==> config.mk <==
export PLATFORM = asap7
export DESIGN_NAME = htax_outport_pkt_mux
export DESIGN_NICKNAME = d
export VERILOG_FILES = /design/src/rtl/htax_outport_pkt_mux.sv
export SDC_FILE = /design/constraint.sdc
export NUM_CORES = 1
export LEC_CHECK = 0
export BUFFER_PORTS_ARGS = -buffer_cell BUFx2_ASAP7_75t_R
export CORE_MARGIN = 1
export CORE_UTILIZATION = 47
export CORNER = BC
export CTS_BUF_LIST = BUFx4_ASAP7_75t_R BUFx8_ASAP7_75t_R
export DETAILED_ROUTE_END_ITERATION = 6
export GPL_TIMING_DRIVEN = 0
export PLACE_DENSITY_LB_ADDON = 0.12
export SYNTH_ARGS = -nofsm -noshare
export SYNTH_HDL_FRONTEND = slang
export SYNTH_SLANG_ARGS = --single-unit
==> constraint.sdc <==
# times in ps, capacitances in fF
create_clock -name clk -period 230 [get_ports clk]
set_clock_uncertainty 10 [all_clocks]
set_input_delay 69 -clock clk [delete_from_list [all_inputs] [get_ports clk]]
set_output_delay 69 -clock clk [all_outputs]
set_load 1 [all_outputs]
==> src/rtl/htax_outport_pkt_mux.sv <==
// htax_outport_pkt_mux: packet-locking output-port data mux for the HTAX switch (NUM_PORTS inputs).
// Optional even parity on data_out is built only when HTAX_OUTPORT_PARITY_EN is defined.
module htax_outport_pkt_mux #(
    parameter int NUM_PORTS = 4,
    parameter int VC        = 2,
    parameter int WIDTH     = 64,
    parameter int MAX_BEATS = 16,
    parameter int CNT_W     = $clog2(MAX_BEATS + 1)
) (
    input  logic                       clk,
    input  logic                       res_n,
    input  logic [NUM_PORTS-1:0]       inport_sel,
    input  logic                       any_gnt,
    input  logic [WIDTH*NUM_PORTS-1:0] data_in,
    input  logic [VC*NUM_PORTS-1:0]    sot_in,
    input  logic [NUM_PORTS-1:0]       eot_in,
    output logic [WIDTH-1:0]           data_out,
    output logic                       valid_out,
    output logic [VC-1:0]              sot_out,
    output logic                       eot_out,
    output logic [VC-1:0]              vc_out,
    output logic [CNT_W-1:0]           pkt_len_out,
    output logic [2:0]                 err_out,
    output logic                       data_par_out
);
    // state  | meaning
    // IDLE   | no packet owned; a non-zero grant is accepted
    // ACTIVE | locked onto sel_reg; one beat per cycle until eot or MAX_BEATS
    typedef enum logic {IDLE, ACTIVE} state_t;

    state_t                state, state_nxt;
    logic [NUM_PORTS-1:0]  sel_reg, sel_low;
    logic                  first_beat;
    logic [CNT_W-1:0]      beat_cnt;
    logic [WIDTH-1:0]      data_mux;
    logic [VC-1:0]         sot_mux;
    logic                  eot_sel, active, end_normal, end_forced, sel_onehot;
    logic                  accept, err_busy, err_sel, err_pkt;

    // AND-OR mux keyed by the one-hot sel_reg
    always_comb begin
        data_mux = '0;
        sot_mux  = '0;
        for (int i = 0; i < NUM_PORTS; i++) begin
            data_mux |= data_in[i*WIDTH +: WIDTH] & {WIDTH{sel_reg[i]}};
            sot_mux  |= sot_in[i*VC +: VC] & {VC{sel_reg[i]}};
        end
    end

    assign eot_sel    = |(eot_in & sel_reg);
    assign sel_low    = inport_sel & (~inport_sel + NUM_PORTS'(1));
    assign sel_onehot = (inport_sel != '0) && (sel_low == inport_sel);
    assign active     = (state == ACTIVE);
    assign end_normal = active && eot_sel;
    assign end_forced = active && !eot_sel && (beat_cnt == CNT_W'(MAX_BEATS - 1));
    assign err_pkt    = active && ((first_beat && (sot_mux == '0)) || end_forced);

    always_ff @(posedge clk or negedge res_n) begin
        if (!res_n) state <= IDLE;
        else        state <= state_nxt;
    end

    always_comb begin
        state_nxt = state;
        accept    = 1'b0;
        err_busy  = 1'b0;
        err_sel   = 1'b0;
        if (end_normal || end_forced) state_nxt = IDLE;
        if (any_gnt) begin
            if (!active || end_normal) begin
                if (inport_sel == '0) begin
                    err_sel = 1'b1;
                end else begin
                    accept    = 1'b1;
                    err_sel   = !sel_onehot;
                    state_nxt = ACTIVE;
                end
            end else begin
                err_busy = 1'b1;
            end
        end
    end

    always_ff @(posedge clk or negedge res_n) begin
        if (!res_n) begin
            sel_reg     <= '0;
            first_beat  <= 1'b0;
            beat_cnt    <= '0;
            data_out    <= '0;
            valid_out   <= 1'b0;
            sot_out     <= '0;
            eot_out     <= 1'b0;
            vc_out      <= '0;
            pkt_len_out <= '0;
            err_out     <= '0;
        end else begin
            err_out <= {err_pkt, err_sel, err_busy};
            if (accept) begin
                sel_reg    <= sel_low;
                first_beat <= 1'b1;
                beat_cnt   <= '0;
            end else if (active) begin
                first_beat <= 1'b0;
                beat_cnt   <= beat_cnt + CNT_W'(1);
            end
            if (active) begin
                data_out  <= data_mux;
                valid_out <= 1'b1;
                sot_out   <= first_beat ? sot_mux : '0;
                if (first_beat) vc_out <= sot_mux;
                eot_out   <= end_normal || end_forced;
                if (end_normal)      pkt_len_out <= beat_cnt + CNT_W'(1);
                else if (end_forced) pkt_len_out <= CNT_W'(MAX_BEATS);
                else                 pkt_len_out <= '0;
            end else begin
                // data_out deliberately holds its last beat
                valid_out   <= 1'b0;
                sot_out     <= '0;
                eot_out     <= 1'b0;
                vc_out      <= '0;
                pkt_len_out <= '0;
            end
        end
    end

`ifdef HTAX_OUTPORT_PARITY_EN
    always_ff @(posedge clk or negedge res_n) begin
        if (!res_n) data_par_out <= 1'b0;
        else        data_par_out <= active & (^data_mux);
    end
`else
    assign data_par_out = 1'b0;
`endif

endmodule

Word level (Yosys, flattened, before mapping)
Index checks and enable logic that the tools add are counted.
{"block": "op_classes", "n_reduce_logical": 17, "n_mux": 25, "n_eq_ne": 3, "add_sub_neg": 2, "bitwise_logic": 17}
{"operator": "64-bit AND", "n": 4}
{"operator": "64-bit OR", "n": 3}
{"operator": "5-bit two-way mux", "n": 5}
{"operator": "1-bit two-way mux", "n": 16}
{"operator": "2-bit AND", "n": 4}
{"operator": "4-bit AND", "n": 2}
{"operator": "2-bit two-way mux", "n": 4}
{"operator": "1-bit logical AND", "n": 6}
{"operator": "2-bit OR", "n": 3}
{"operator": "5-bit by 1-bit adder with 5-bit output, second input constant", "n": 1}
{"operator": "5-bit by 4-bit == test with 1-bit output, second input constant", "n": 1}
{"operator": "4-bit by 1-bit adder with 4-bit output, second input constant", "n": 1}
{"operator": "4-bit == test", "n": 1}
{"operator": "4-bit logical NOT", "n": 1}
{"operator": "4-bit inverter", "n": 1}
{"operator": "4-bit nonzero test", "n": 1}
{"operator": "4-bit OR reduction", "n": 1}
{"operator": "1-bit logical NOT", "n": 3}
{"operator": "1-bit logical OR", "n": 3}
{"operator": "2-bit logical NOT", "n": 1}
{"operator": "2-bit by 1-bit != test with 1-bit output, second input constant", "n": 1}
{"operator": "2-bit nonzero test", "n": 1}
{"block": "word_totals", "out_inout_bits": 79, "in_bits": 275, "word_cells": 75, "register_bits": 89}

Logic depth before layout (Yosys ltp)
Gate-level depths: netlist of run 1.
{"block": "depth", "depth_word": 10, "ltp_mapped": 6, "ltp_nobuf": 4}

Worst setup path after synthesis of run 1
OpenSTA, ideal clock, no wires.
{"block": "synth_path", "path_kind": "input-to-reg", "start": "in inport_sel[3]", "end": "reg beat_cnt[3]", "setup_slack_ps": 53.9, "t_arrival_ps": 151.3, "path_stages": 4, "t_required_ps": 205.2, "path_buffers": 0, "setup_time_ps": 14.8, "cell_sequence": "OR4x1 NAND2x1 AO31x2 OA211x2"}
{"block": "synth_via", "elab_chain_cells": 5, "elab_cells_between_ends": 6, "cone_classes": "4 x mux; 2 x reduce/logical"}
{"item": "start, declared", "line": "12", "source": "input logic [NUM_PORTS-1:0] inport_sel,"}
{"item": "4-bit logical NOT (*)", "line": "71", "source": "if (inport_sel == '0) begin"}
{"item": "1-bit two-way mux (*)", "line": "71"}
{"item": "1-bit two-way mux (*)", "line": "70", "source": "if (!active || end_normal) begin"}
{"item": "1-bit two-way mux (*)", "line": "69", "source": "if (any_gnt) begin"}
{"item": "5-bit two-way mux or 2-bit nonzero test (tied branches)"}
{"item": "end signal, assigned", "line": "104", "source": "beat_cnt <= beat_cnt + CNT_W'(1);"}
{"item": "end, declared", "line": "34", "source": "logic [CNT_W-1:0] beat_cnt;"}
Mark *: on every way between the ends. The rest lies on a longest branch, timed or not.
A chain may end at the register's enable or synchronous reset.

Final worst setup path of run 1
{"block": "layout_path", "start": "reg vc_out[0]", "end": "out vc_out[0]"}
{"item": "start, declared", "line": "21", "source": "output logic [VC-1:0] vc_out,"}
{"item": "start signal, assigned", "line": "110", "source": "if (first_beat) vc_out <= sot_mux;"}
No word-level cell between the ends.

==> impl_summary.md, run 1 <==
Pwr
The areal power density over the cells is 34,200 nW/um^2. IR analysis of the VDD net gives a maximum drop of 0.00878 V. The logic gate share of total power is 62.3%.

The cell-internal power is 2.46 mW. The share of power burned in the clock network is 9.3%. Per report_power, the sequential group accounts for 28.4% of the total. Summed over all cells, the static leakage comes to 53.6 nW. The net load switching power is 1.43 mW. Of the total power, the share spent switching nets is 36.7%. The total design power is 3.88 mW.

Clock network
After clock tree synthesis, the clock-pin slew on the worst setup and hold paths is 20 ps. In this run, CTS created clock tree buffers numbering 9. The H-tree depth reported by CTS is 3. The total of hold buffers inserted after clock tree synthesis is 0. The clock tree from TritonCTS is built. The clock insertion delay at the later pin of the skew report is 49 ps. The buffer cell driving the clock tree root is BUFx4. Post-CTS timing repair inserted 0 buffers for setup. The count of instances resized after the clock tree is built is 0.

The maximum count of clock buffers along a single path is 2. The number of clock sinks seen by CTS is 89.

STA
The hold violation total from the final report is 0. The final count of pins violating max slew came to 0. Setup slack closes at 32.5 ps. The final count of negative-setup-slack endpoints is 0.

Counting I/O delays and the setup requirement, the final critical path takes 198 ps. Setup repair after global routing left no endpoint under its margin. The setup TNS is 0 ps. The fraction of the cycle the final worst path needs is 85.9%. Derived from the worst setup path, the maximum achievable clock frequency is 5.06 GHz.

The transition time at the pin with the least slew margin is 128 ps. Headroom to the max-slew limit came out at 60.1%. The worst hold margin is 21.5 ps.

Flow run
Max-cap violations in this run came to 0.

Layout
The count of cells in the finished layout, fillers not included, comes to 1,108. The largest registers in the layout are data_out (64), beat_cnt (5), pkt_len_out (5). In the final layout, the share of cells above drive strength 1 is 50.4%. The final-layout fill cell count is 954. The largest register by flop count is data_out. The count of nets after finishing is 1,284. The relative area change from synthesis to final layout is 43.9%. The number of flip-flops under the largest register name is 64. 0 antenna diodes ended up in the layout.

Place
The number of cells in the design after placement is 1,090. The total of buffers placed on input and output ports is 352. The pre-CTS setup slack is 28.6 ps. The HPWL after detailed placement is 1.99 mm. The final weighted congestion of routability-driven global placement is 0.592.

Setup path
At the worst endpoint, the arrival time is 119 ps. STA classifies the critical path startpoint as a register. The type of the worst setup path is register to output port. Of all nets on the critical path, the largest fanout is 2. The critical path data required time is 151 ps.

The endpoint class of the critical path is an output port.

Logic synthesis
After synthesis, the most frequently instantiated cells are AO22x1, DFFASRHQNx1, INVx1, OR3x1, OA21x2. In this run the cell area of the synthesized design comes to 79.0 sq um. For this run, the number of Yosys warnings is 1. After synthesis the netlist holds a flip-flop and latch count of 89. Summed over its instances, the top area cell type makes up 42.7% of the synthesized netlist area. The number of different library cells used by synthesis comes to 38. The sequential share of the synthesized area is 42.7%. Yosys attributes the largest share of cell area to DFFASRHQNx1, AO22x1, OA21x2. Summing the areas of all xor and xnor instances in the mapped netlist gives 0.609% of the synthesized area. After Yosys synthesis, and, or, nand and nor cells account for 11.1% of the synthesized area. Summing the areas of all compound-gate instances in the mapped netlist gives 35.5% of the synthesized area.

In the post-synthesis netlist, the cell with the most instances is AO22x1. The async set-reset flop share out of synthesis is 100%. After synthesis, the mean cell area works out to 0.142 sq um.

The largest area contributor in the synthesized netlist is DFFASRHQNx1. Synthesis produced 556 cells. By area, the combinational part of the netlist is dominated by compound AO/OA/AOI/OAI gates. The predominant post-synthesis flop cell is DFFASRHQNx1. After Yosys synthesis, full adders, half adders and majority gates account for 0% of the synthesized area.

Floorplanning
The total number of placement rows is 47. The number of I/O pins is 354. The die outline width is 15.0 um. The initial utilization of the core area, before any placement, comes to 48.2%.

The standard cell core area is 164 sq um. The die covers 224 sq um. Measured along the y axis, the die boundary spans 15.0 um.

Drt
In the routed layout, each cell is associated on average with a via count of 6.83. The number of DRC markers after the initial detailed-route iteration is 151. The first detailed-routing pass took 4 iterations. After detailed routing, the average wire length per cell comes to 2.22 um.

The total via count after detailed routing is 7,572. The routed design has 2.46 mm of wire. The count of nets left with antenna violations once routing finished came out at 0.

The post-detailed-route DRC marker count is 0.

Run status
The run finished with clean final reports.

Global route
The number of global-route vias before repair is 7,045. The total overflow left after global routing is 0. The total routing usage reported by global routing is 12.9%.

The first-pass GRT wire length is 3.67 mm. Entering global routing, the biggest net connects 90 pins.

Hold path
The worst hold-check path type is input pin to asynchronous set/reset pin.
[kinds of logic (layout without fill, tap and decap cells)]
| family | after synthesis | count (layout) |
|---|---|---|
| AOI/OAI and AO/OA | 228 | 228 |
| xor gates and xnor gates | 3 | 3 |
| buffers and inverters | 137 | 507 |
| DFF | 89 | 89 |
| other | 2 | 90 |
| and+or+nand+nor | 97 | 97 |
[power groups by stage]
stage	Clock (mW)	Sequential, mW	Combinational (mW)
after floorplan	0	1.11	1.77
after global placement	0	1.12	2.40
after detailed placement	0	1.12	2.40
after CTS	0.366	1.11	2.41
after global routing	0.380	1.11	2.52
final	0.361	1.10	2.42
[placed cells by master, fill, tap and decap left out, types with 2 or more instances in the layout]
master       instances
AND3x1               7
BUFx6f               4
AOI22x1              4
AOI211x1             2
BUFx2              390
INVx1               86
DFFASRHQNx1         89
OA211x2              5
AO32x1               2
AND4x1               2
BUFx4                9
BUFx3                4
OR2x2                2
XOR2x2               2
NOR2x1               2
OA21x2              66
TIEHIx1             89
OR4x1                3
BUFx8                3
AO31x2               2
INVx3                6
OA31x2               2
OR3x1               67
NAND2x1              6
AO22x2               2
OAI21x1              2
AO22x1             131
AND2x2               3
BUFx16f              2
AO21x1               8
[worst paths after layout]
path / startpoint / endpoint / slack [ps] / depth (start not counted)
max: vc_out[0]$_DFFE_PN0P_ / vc_out[0] / 32 / 2
max in group asynchronous: res_n / data_out[61]$_DFFE_PN0P_ / 88 / 3
min: res_n / data_out[17]$_DFFE_PN0P_ / 21 / 1
min reg2reg: vc_out[0]$_DFFE_PN0P_ / vc_out[0]$_DFFE_PN0P_ / 34 / 1
max reg2reg: active$_DFF_PN0_ / beat_cnt[0]$_DFFE_PN0P_ / 45 / 4
min in group clk: inport_sel[0] / sel_reg[0]$_DFFE_PN0P_ / 28 / 2
[layer usage]
metal  GRT usage (%)  wire length (um)  up-vias
M7                 0                 0        -
M6                 0                 0        0
M5              7.09               220        0
M4              5.47               369      213
M3              21.8              1000      691
M2              30.3               865     3850
M1                 -                 -     2818
[layout make-up]
type	instances	area, sq um	share of cell area, %
buffer	47	3.82	3.36
clock buffer	12	1.44	1.27
clock inverter	4	0.306	0.269
inverter	90	4.04	3.55
multi-input combinational	328	37.3	32.8
sequential	89	33.7	29.7
tap	94	2.74	2.41
tie	90	3.94	3.46
timing repair buffer	354	26.3	23.1
[metrics by stage]
stage / cell area (sq um) / util [%]
after floorplan: 82.8 / -
after global placement: 111 / 67.9
after detailed placement: 111 / 67.9
after global routing: 114 / 69.4
after CTS: 113 / 69.0
final: 114 / 69.4
[critical path, stage by stage, from the launching register on]
cell and delay [ps]:
DFFASRHQNx1 46, INVx1 9, BUFx2 15
Note: power is estimated with default switching activity, not from simulation.
==> inputs of run 2 (changes only) <==
Settings changed: CORE_ASPECT_RATIO from default to 0.7.
==> run 2 against run 1 <==
Global-route usage up 0.32 points. First-iteration DRC count up 7.3%. Worst hold slack worse by 15 ps. Largest cell class unchanged. Clock power down 7.5%. Core utilization up 0.088 points. Via count up 1.6%. Fmax up 0.12%.
==> impl_summary.md, run 2 (same netlist as run 1, synthesis figures left out) <==
Setup path
The reg2reg setup slack was 38 ps (-7 ps). The largest fanout on the critical path is 2 (unchanged). The critical path in this run is classified as register to output port. In this run the critical register-to-register path is captured at data_out[26]$_DFFE_PN0P_. The depth of the worst register-to-register path was 4 (unchanged).

The critical path data required time came to 151 ps (about the same). The worst reg2reg path startpoint is active$_DFF_PN0_. The endpoint class of the critical path is an output port. The arrival time at the worst endpoint is 118 ps (about the same). The launching element type of the critical path is a register.

Global route
The first-pass GRT wire length is 3.74 mm (+2.0%). The number of global-route vias before repair came to 7,167 (+1.7%). The largest net degree at the start of global routing came to 90 (unchanged). The total routing usage reported by global routing came to 13.3% (+0.32 points). The final global-route overflow total came to 0 (unchanged).

Floorplanning
The standard cell core area is 163 sq um (-0.70%). The die outline height was 12.8 um (-14%). The total number of placement rows is 39 (-17%). The die outline width was 17.5 um (+17%). The initial cell density of the core is 48.6% (+0.34 points). The die footprint came to 225 sq um (+0.36%).

The number of I/O pins is 354 (unchanged).

STA
The final count of negative-setup-slack endpoints is 0 (unchanged). The hold violation total from the final report came to 0 (unchanged). Setup repair after global routing left no endpoint under its margin.

The worst slew margin relative to its limit is 82.5% (+22 points). The timing-limited maximum frequency was 5.07 GHz (+0.12%). The setup TNS came to 0 ps (unchanged). The transition time at the pin with the least slew margin is 56.1 ps (-71.7 ps). The minimum clock period after layout is 197 ps (-0.243 ps). The final count of pins violating max slew is 0 (unchanged). The fraction of the cycle the final worst path needs came to 85.8% (-0.11 points).

Layout
The final-layout fill cell count is 960 (+0.63%). In the layout the commonest cells are BUFx2, AO22x1, DFFASRHQNx1, TIEHIx1, INVx1. The number of flip-flops under the largest register name is 64 (unchanged).

In the final layout, the registers with the most flip-flops are data_out (64), beat_cnt (5), pkt_len_out (5). The combined area of the multi-input logic cells is 37.3 sq um (unchanged). The count of nets after finishing was 1,284 (unchanged). The area of all sequential standard cells is 33.7 sq um (unchanged). The antenna diode count is 0 (unchanged).

The most common library cell in the layout ignoring fill and taps is BUFx2. The largest register by flop count is data_out. The share of final-layout standard cells stronger than drive strength 1 was 50.4% (unchanged). The relative area change from synthesis to final layout is 43.0%. The final design area excluding fillers is 113 sq um (-0.58%).

Drt
The post-detailed-route count of antenna-violating nets is 0 (unchanged). The detail-routed via count per cell is 7.04 (+3.1%). The final wirelength is 2.56 mm (+4.3%). The average routed wire per standard cell was 2.35 um (+5.8%). The post-detailed-route DRC marker count is 0 (unchanged).

The number of search-and-repair iterations in the first detailed-routing pass is 3 (-1). The number of DRC markers after the initial detailed-route iteration is 162 (+7.3%). The total via count after detailed routing is 7,693 (+1.6%).

Clock network
The number of clock sinks seen by CTS was 89 (unchanged). The maximum count of clock buffers along a single path is 2 (unchanged). The buffer count from post-CTS setup fixing is 0 (unchanged). The count of instances resized after the clock tree is built is 0 (unchanged).

The clock buffer count from CTS came to 9 (unchanged). The total of hold buffers inserted after clock tree synthesis is 0 (unchanged). TritonCTS built the clock tree. The buffer cell driving the clock tree root is BUFx4. The clock edge transition at the registers on the reported setup and hold paths is 20 ps (about the same). The clock insertion delay at the later pin of the skew report was 48 ps (about the same).

The H-tree depth reported by CTS came to 3 (unchanged).

Pwr
The peak supply drop was 0.0114 V (+30%). The total leakage power is 53.4 nW (-0.37%). The total design power is 3.86 mW (-0.52%). The areal power density over the cells is 34,200 nW/um^2 (about the same).

Flow run
The max capacitance violation total came to 0 (unchanged).

Place
The total of buffers placed on input and output ports is 352 (unchanged). The placed instance area came to 111 sq um (-0.42%). The final weighted congestion of routability-driven global placement was 0.577 (-2.5%). The HPWL after detailed placement is 2.04 mm (+2.5%).

Run status
The flow ran to the end, and the final reports show no timing, DRC or antenna violations.

Hold path
The worst hold-check path type is input pin to asynchronous set/reset pin.
[run 2: cell count changes in the layout (fill, tap and decap cells not counted)]
cell,previous run,this run
BUFx4,9,10
INVx2,1,2
BUFx8,3,1
[run 2: area by class of cell]
| cell class | count | area share [%] |
|---|---|---|
| multi-input cells | 328 | 33.0 |
| flip-flops and latches | 89 | 29.9 |
| repair buffers | 354 | 23.3 |
| inverters | 90 | 3.58 |
| tie cells | 90 | 3.48 |
| plain buffers | 47 | 3.38 |
| well taps | 78 | 2.01 |
| clock buffers | 11 | 1.06 |
| clock inverters | 5 | 0.323 |
[run 2: worst max-delay path, cell delays in order, from the launching register on]
cell         delay [ps]
DFFASRHQNx1          47
INVx1                 9
BUFx2                14
[run 2: metrics by stage]
stage | utilization [%] | setup WS (ps) | instances | hold slack, ps
5_1_grt | 69.5 | 27.7 | 1092 | 4.54
3_3_place_gp | 68.1 | 30.3 | 1074 | 33.7
3_5_place_dp | 68.1 | 29.0 | 1074 | 35.1
4_1_cts | 69.1 | 30.7 | 1090 | 26.3
6_report | 69.5 | 32.7 | 1092 | 6.42
2_1_floorplan | - | 53.9 | 644 | 31.9
[run 2: report_power, final]
part           switching (mW)  internal (mW)  total, mW  leakage, nW
Sequential              0.104           1.00       1.11         10.4
Combinational            1.13           1.29       2.42         41.9
Clock                   0.200          0.134      0.334         1.16
[run 2: worst max-delay path by stage]
stage | startpoint | to | depth (start not counted)
finish | vc_out[0]$_DFFE_PN0P_ | vc_out[0] | 2
global route | vc_out[0]$_DFFE_PN0P_ | vc_out[0] | 2
CTS | vc_out[0]$_DFFE_PN0P_ | vc_out[0] | 2
detailed placement | inport_sel[2] | beat_cnt[3]$_DFFE_PN0P_ | 5
global placement | inport_sel[3] | beat_cnt[3]$_DFFE_PN0P_ | 5
floorplan | inport_sel[3] | beat_cnt[3]$_DFFE_PN0P_ | 4
[run 2: metal layers]
| layer | vias up | wire length, um | track usage, % |
|---|---|---|---|
| M7 | - | 0 | 0 |
| M6 | 2 | 0 | 0 |
| M5 | 2 | 189 | 5.44 |
| M4 | 197 | 452 | 7.42 |
| M3 | 764 | 1060 | 23.7 |
| M2 | 3910 | 859 | 29.4 |
| M1 | 2818 | - | - |
==> inputs of run 3 (changes only) <==
Settings changed: BUFFER_PORTS_ARGS -buffer_cell BUFx2_ASAP7_75t_R to -buffer_cell BUFx4_ASAP7_75t_R, CORE_ASPECT_RATIO 0.7 to 1.25.
==> run 3 against run 2 <==
Combinational power is 9.5% higher. Non-clock buffer count is 2 lower. Final cell count is 2.4% higher. First-iteration DRC count is 21% higher. Largest power group unchanged.
==> impl_summary.md, run 3 (same netlist as run 1, synthesis figures left out) <==
Global route
The first-pass GRT wire length was 3.76 mm (+0.51%). The total routing usage reported by global routing is 13.7% (+0.42 points). The number of global-route vias before repair is 7,379 (+3.0%).

The final global-route overflow total came to 0 (unchanged). The largest net degree at the start of global routing was 90 (unchanged).

Drt
The number of search-and-repair iterations in the first detailed-routing pass is 4 (+1). The number of DRC markers after the initial detailed-route iteration was 196 (+21%). The detail-routed via count per cell is 6.78 (-3.7%).

The average routed wire per standard cell is 2.28 um (-2.9%). The post-detailed-route count of antenna-violating nets came to 0 (unchanged). The final wirelength is 2.55 mm (-0.59%). The post-detailed-route DRC marker count is 0 (unchanged).

The total via count after detailed routing came to 7,581 (-1.5%).

Floorplanning
The total number of placement rows is 53 (+36%). The die outline width is 13.6 um (-22%). The initial cell density of the core is 47.8% (-0.80 points). The standard cell core area came to 165 sq um (+1.7%). The die outline height is 16.5 um (+28%). The number of I/O pins is 354 (unchanged). The die footprint was 224 sq um (-0.22%).

Clock network
The buffer count from post-CTS setup fixing is 0 (unchanged). The clock buffer count from CTS came to 9 (unchanged). The number of clock sinks seen by CTS is 89 (unchanged). The count of instances resized after the clock tree is built came to 0 (unchanged).

The H-tree depth reported by CTS is 3 (unchanged). The maximum count of clock buffers along a single path was 2 (unchanged). The clock edge transition at the registers on the reported setup and hold paths is 20 ps (about the same). The total of hold buffers inserted after clock tree synthesis is 0 (unchanged). The buffer cell driving the clock tree root is BUFx4. TritonCTS built the clock tree. The clock insertion delay at the later pin of the skew report was 49 ps (about the same).

Place
The final weighted congestion of routability-driven global placement is 0.597 (+3.4%). The number of cells in the design after placement is 1,102 (+2.6%). The HPWL after detailed placement was 2.07 mm (+1.3%). The total of buffers placed on input and output ports is 352 (unchanged).

Run status
The run finished with clean final reports.

Setup path
The critical path data required time is 151 ps (about the same). The endpoint class of the critical path is an output port. The largest fanout on the critical path is 2 (unchanged).

On the critical path the largest part of the delay comes from flip-flops. The depth of the worst register-to-register path is 4 (unchanged). The signal on the critical path passes through INVx1, BUFx4. The slowest stage of the critical path belongs to the cell DFFASRHQNx1.

The buffering stage count on the worst path with inverters included is 2 (unchanged). The arrival time at the worst endpoint came to 123 ps (+4 ps). The largest stage delay on the critical path is 47 ps (about the same). The number of cells on the critical path was 2 (unchanged). The launching element type of the critical path is a register. The type of the worst setup path is register to output port.

Pwr
The peak supply drop is 0.00856 V (-25%). The total leakage power was 64.5 nW (+21%). The cell-internal power came to 2.68 mW (+10%). The share of power burned in the clock network came to 8.9% (+0.3 points). The areal power density over the cells came to 33,400 nW/um^2 (-2.5%). The total design power is 4.12 mW (+6.7%). The switching portion of total power is 34.9% (-2.2 points).

The share of total power in sequential cells is 26.9% (-1.7 points). The net load switching power is 1.44 mW (+0.38%). The logic gate share of total power is 64.3% (+1.6 points).

STA
The transition time at the pin with the least slew margin is 243 ps (+187 ps). Setup repair after global routing left no endpoint under its margin. The final count of pins violating max slew came to 0 (unchanged). The setup TNS is 0 ps (unchanged). The fraction of the cycle the final worst path needs is 87.7% (+1.9 points). The final count of negative-setup-slack endpoints is 0 (unchanged). The worst slew margin relative to its limit is 24.0% (-58 points). The timing-limited maximum frequency came to 4.96 GHz (-2.2%).

The minimum clock period after layout is 202 ps (+4.45 ps). The hold violation total from the final report is 0 (unchanged).

Layout
The fraction of the core area covered by cells at the end of the flow is 74.7% (+5.3 points). In the layout the commonest cells are BUFx4, AO22x1, DFFASRHQNx1, TIEHIx1, INVx1. Ranked by flip-flop count, first place goes to data_out. The post-route non-filler standard cell count came to 1,118 (+2.4%). The number of flip-flops under the largest register name came to 64 (unchanged).

The final-layout fill cell count is 937 (-2.4%). The most common library cell in the layout ignoring fill and taps is BUFx4. The relative area change from synthesis to final layout is 56.5%. In the final layout, the registers with the most flip-flops are data_out (64), beat_cnt (5), pkt_len_out (5). The antenna diode count is 0 (unchanged). The share of final-layout standard cells stronger than drive strength 1 is 50.3% (-0.098 points). The count of nets after finishing is 1,282 (-0.16%).

Flow run
The max capacitance violation total is 0 (unchanged).

Hold path
The worst hold-check path type is input pin to asynchronous set/reset pin.
-- run 3: cell count changes in the layout (fill, tap and decap cells not counted) --
cell,delta
BUFx16f,-2
BUFx8,+2
BUFx4,+351
BUFx2,-352
INVx2,-1
-- run 3: power groups by stage --
stage                     registers (mW)  clock network (mW)  logic, mW
after detailed placement            1.13                   0       2.64
after global placement              1.12                   0       2.62
after CTS                           1.11               0.366       2.65
after floorplan                     1.11                   0       1.77
after global routing                1.12               0.384       2.75
final                               1.11               0.365       2.65
-- run 3: final cells by class --
| type | instances | area, sq um | share of cell area, % |
|---|---|---|---|
| multi-input cells | 328 | 37.3 | 30.2 |
| repair buffers | 352 | 35.9 | 29.1 |
| flip-flops and latches | 89 | 33.7 | 27.3 |
| inverters | 90 | 4.04 | 3.27 |
| tie cells | 90 | 3.94 | 3.19 |
| plain buffers | 47 | 3.82 | 3.09 |
| well taps | 106 | 3.09 | 2.50 |
| clock buffers | 12 | 1.44 | 1.17 |
| clock inverters | 4 | 0.306 | 0.248 |
-- run 3: stage by stage --
stage          hold WS [ps]  worst slack [ps]  area [sq um]
2_1_floorplan          31.9              53.9          82.8
3_3_place_gp           33.6              27.5           122
3_5_place_dp           34.4              26.8           122
4_1_cts                27.8              27.4           124
5_1_grt                19.8              21.2           124
6_report               13.6              28.3           124
-- run 3: metal layers --
layer	up-vias	global-route usage [%]	wire, um
M7	-	0	0
M6	0	0	0
M5	0	7.44	246
M4	236	6.27	367
M3	648	26.5	1170
M2	3883	27.6	766
M1	2814	-	-
-- run 3: worst paths after layout --
kind / from / end / slack [ps]
max: vc_out[0]$_DFFE_PN0P_ / vc_out[0] / 28
min: res_n / data_out[31]$_DFFE_PN0P_ / 14
max reg2reg: active$_DFF_PN0_ / data_out[58]$_DFFE_PN0P_ / 43
min reg2reg: vc_out[0]$_DFFE_PN0P_ / vc_out[0]$_DFFE_PN0P_ / 35
max in group asynchronous: res_n / sel_reg[2]$_DFFE_PN0P_ / 119
min in group clk: any_gnt / err_out[0]$_DFF_PN0_ / 30
-- run 3: worst register-to-register path: stages, from the launching register on --
cell	delay [ps]
DFFASRHQNx1	59
INVx1	27
BUFx3	26
BUFx2	29
OA21x2	24
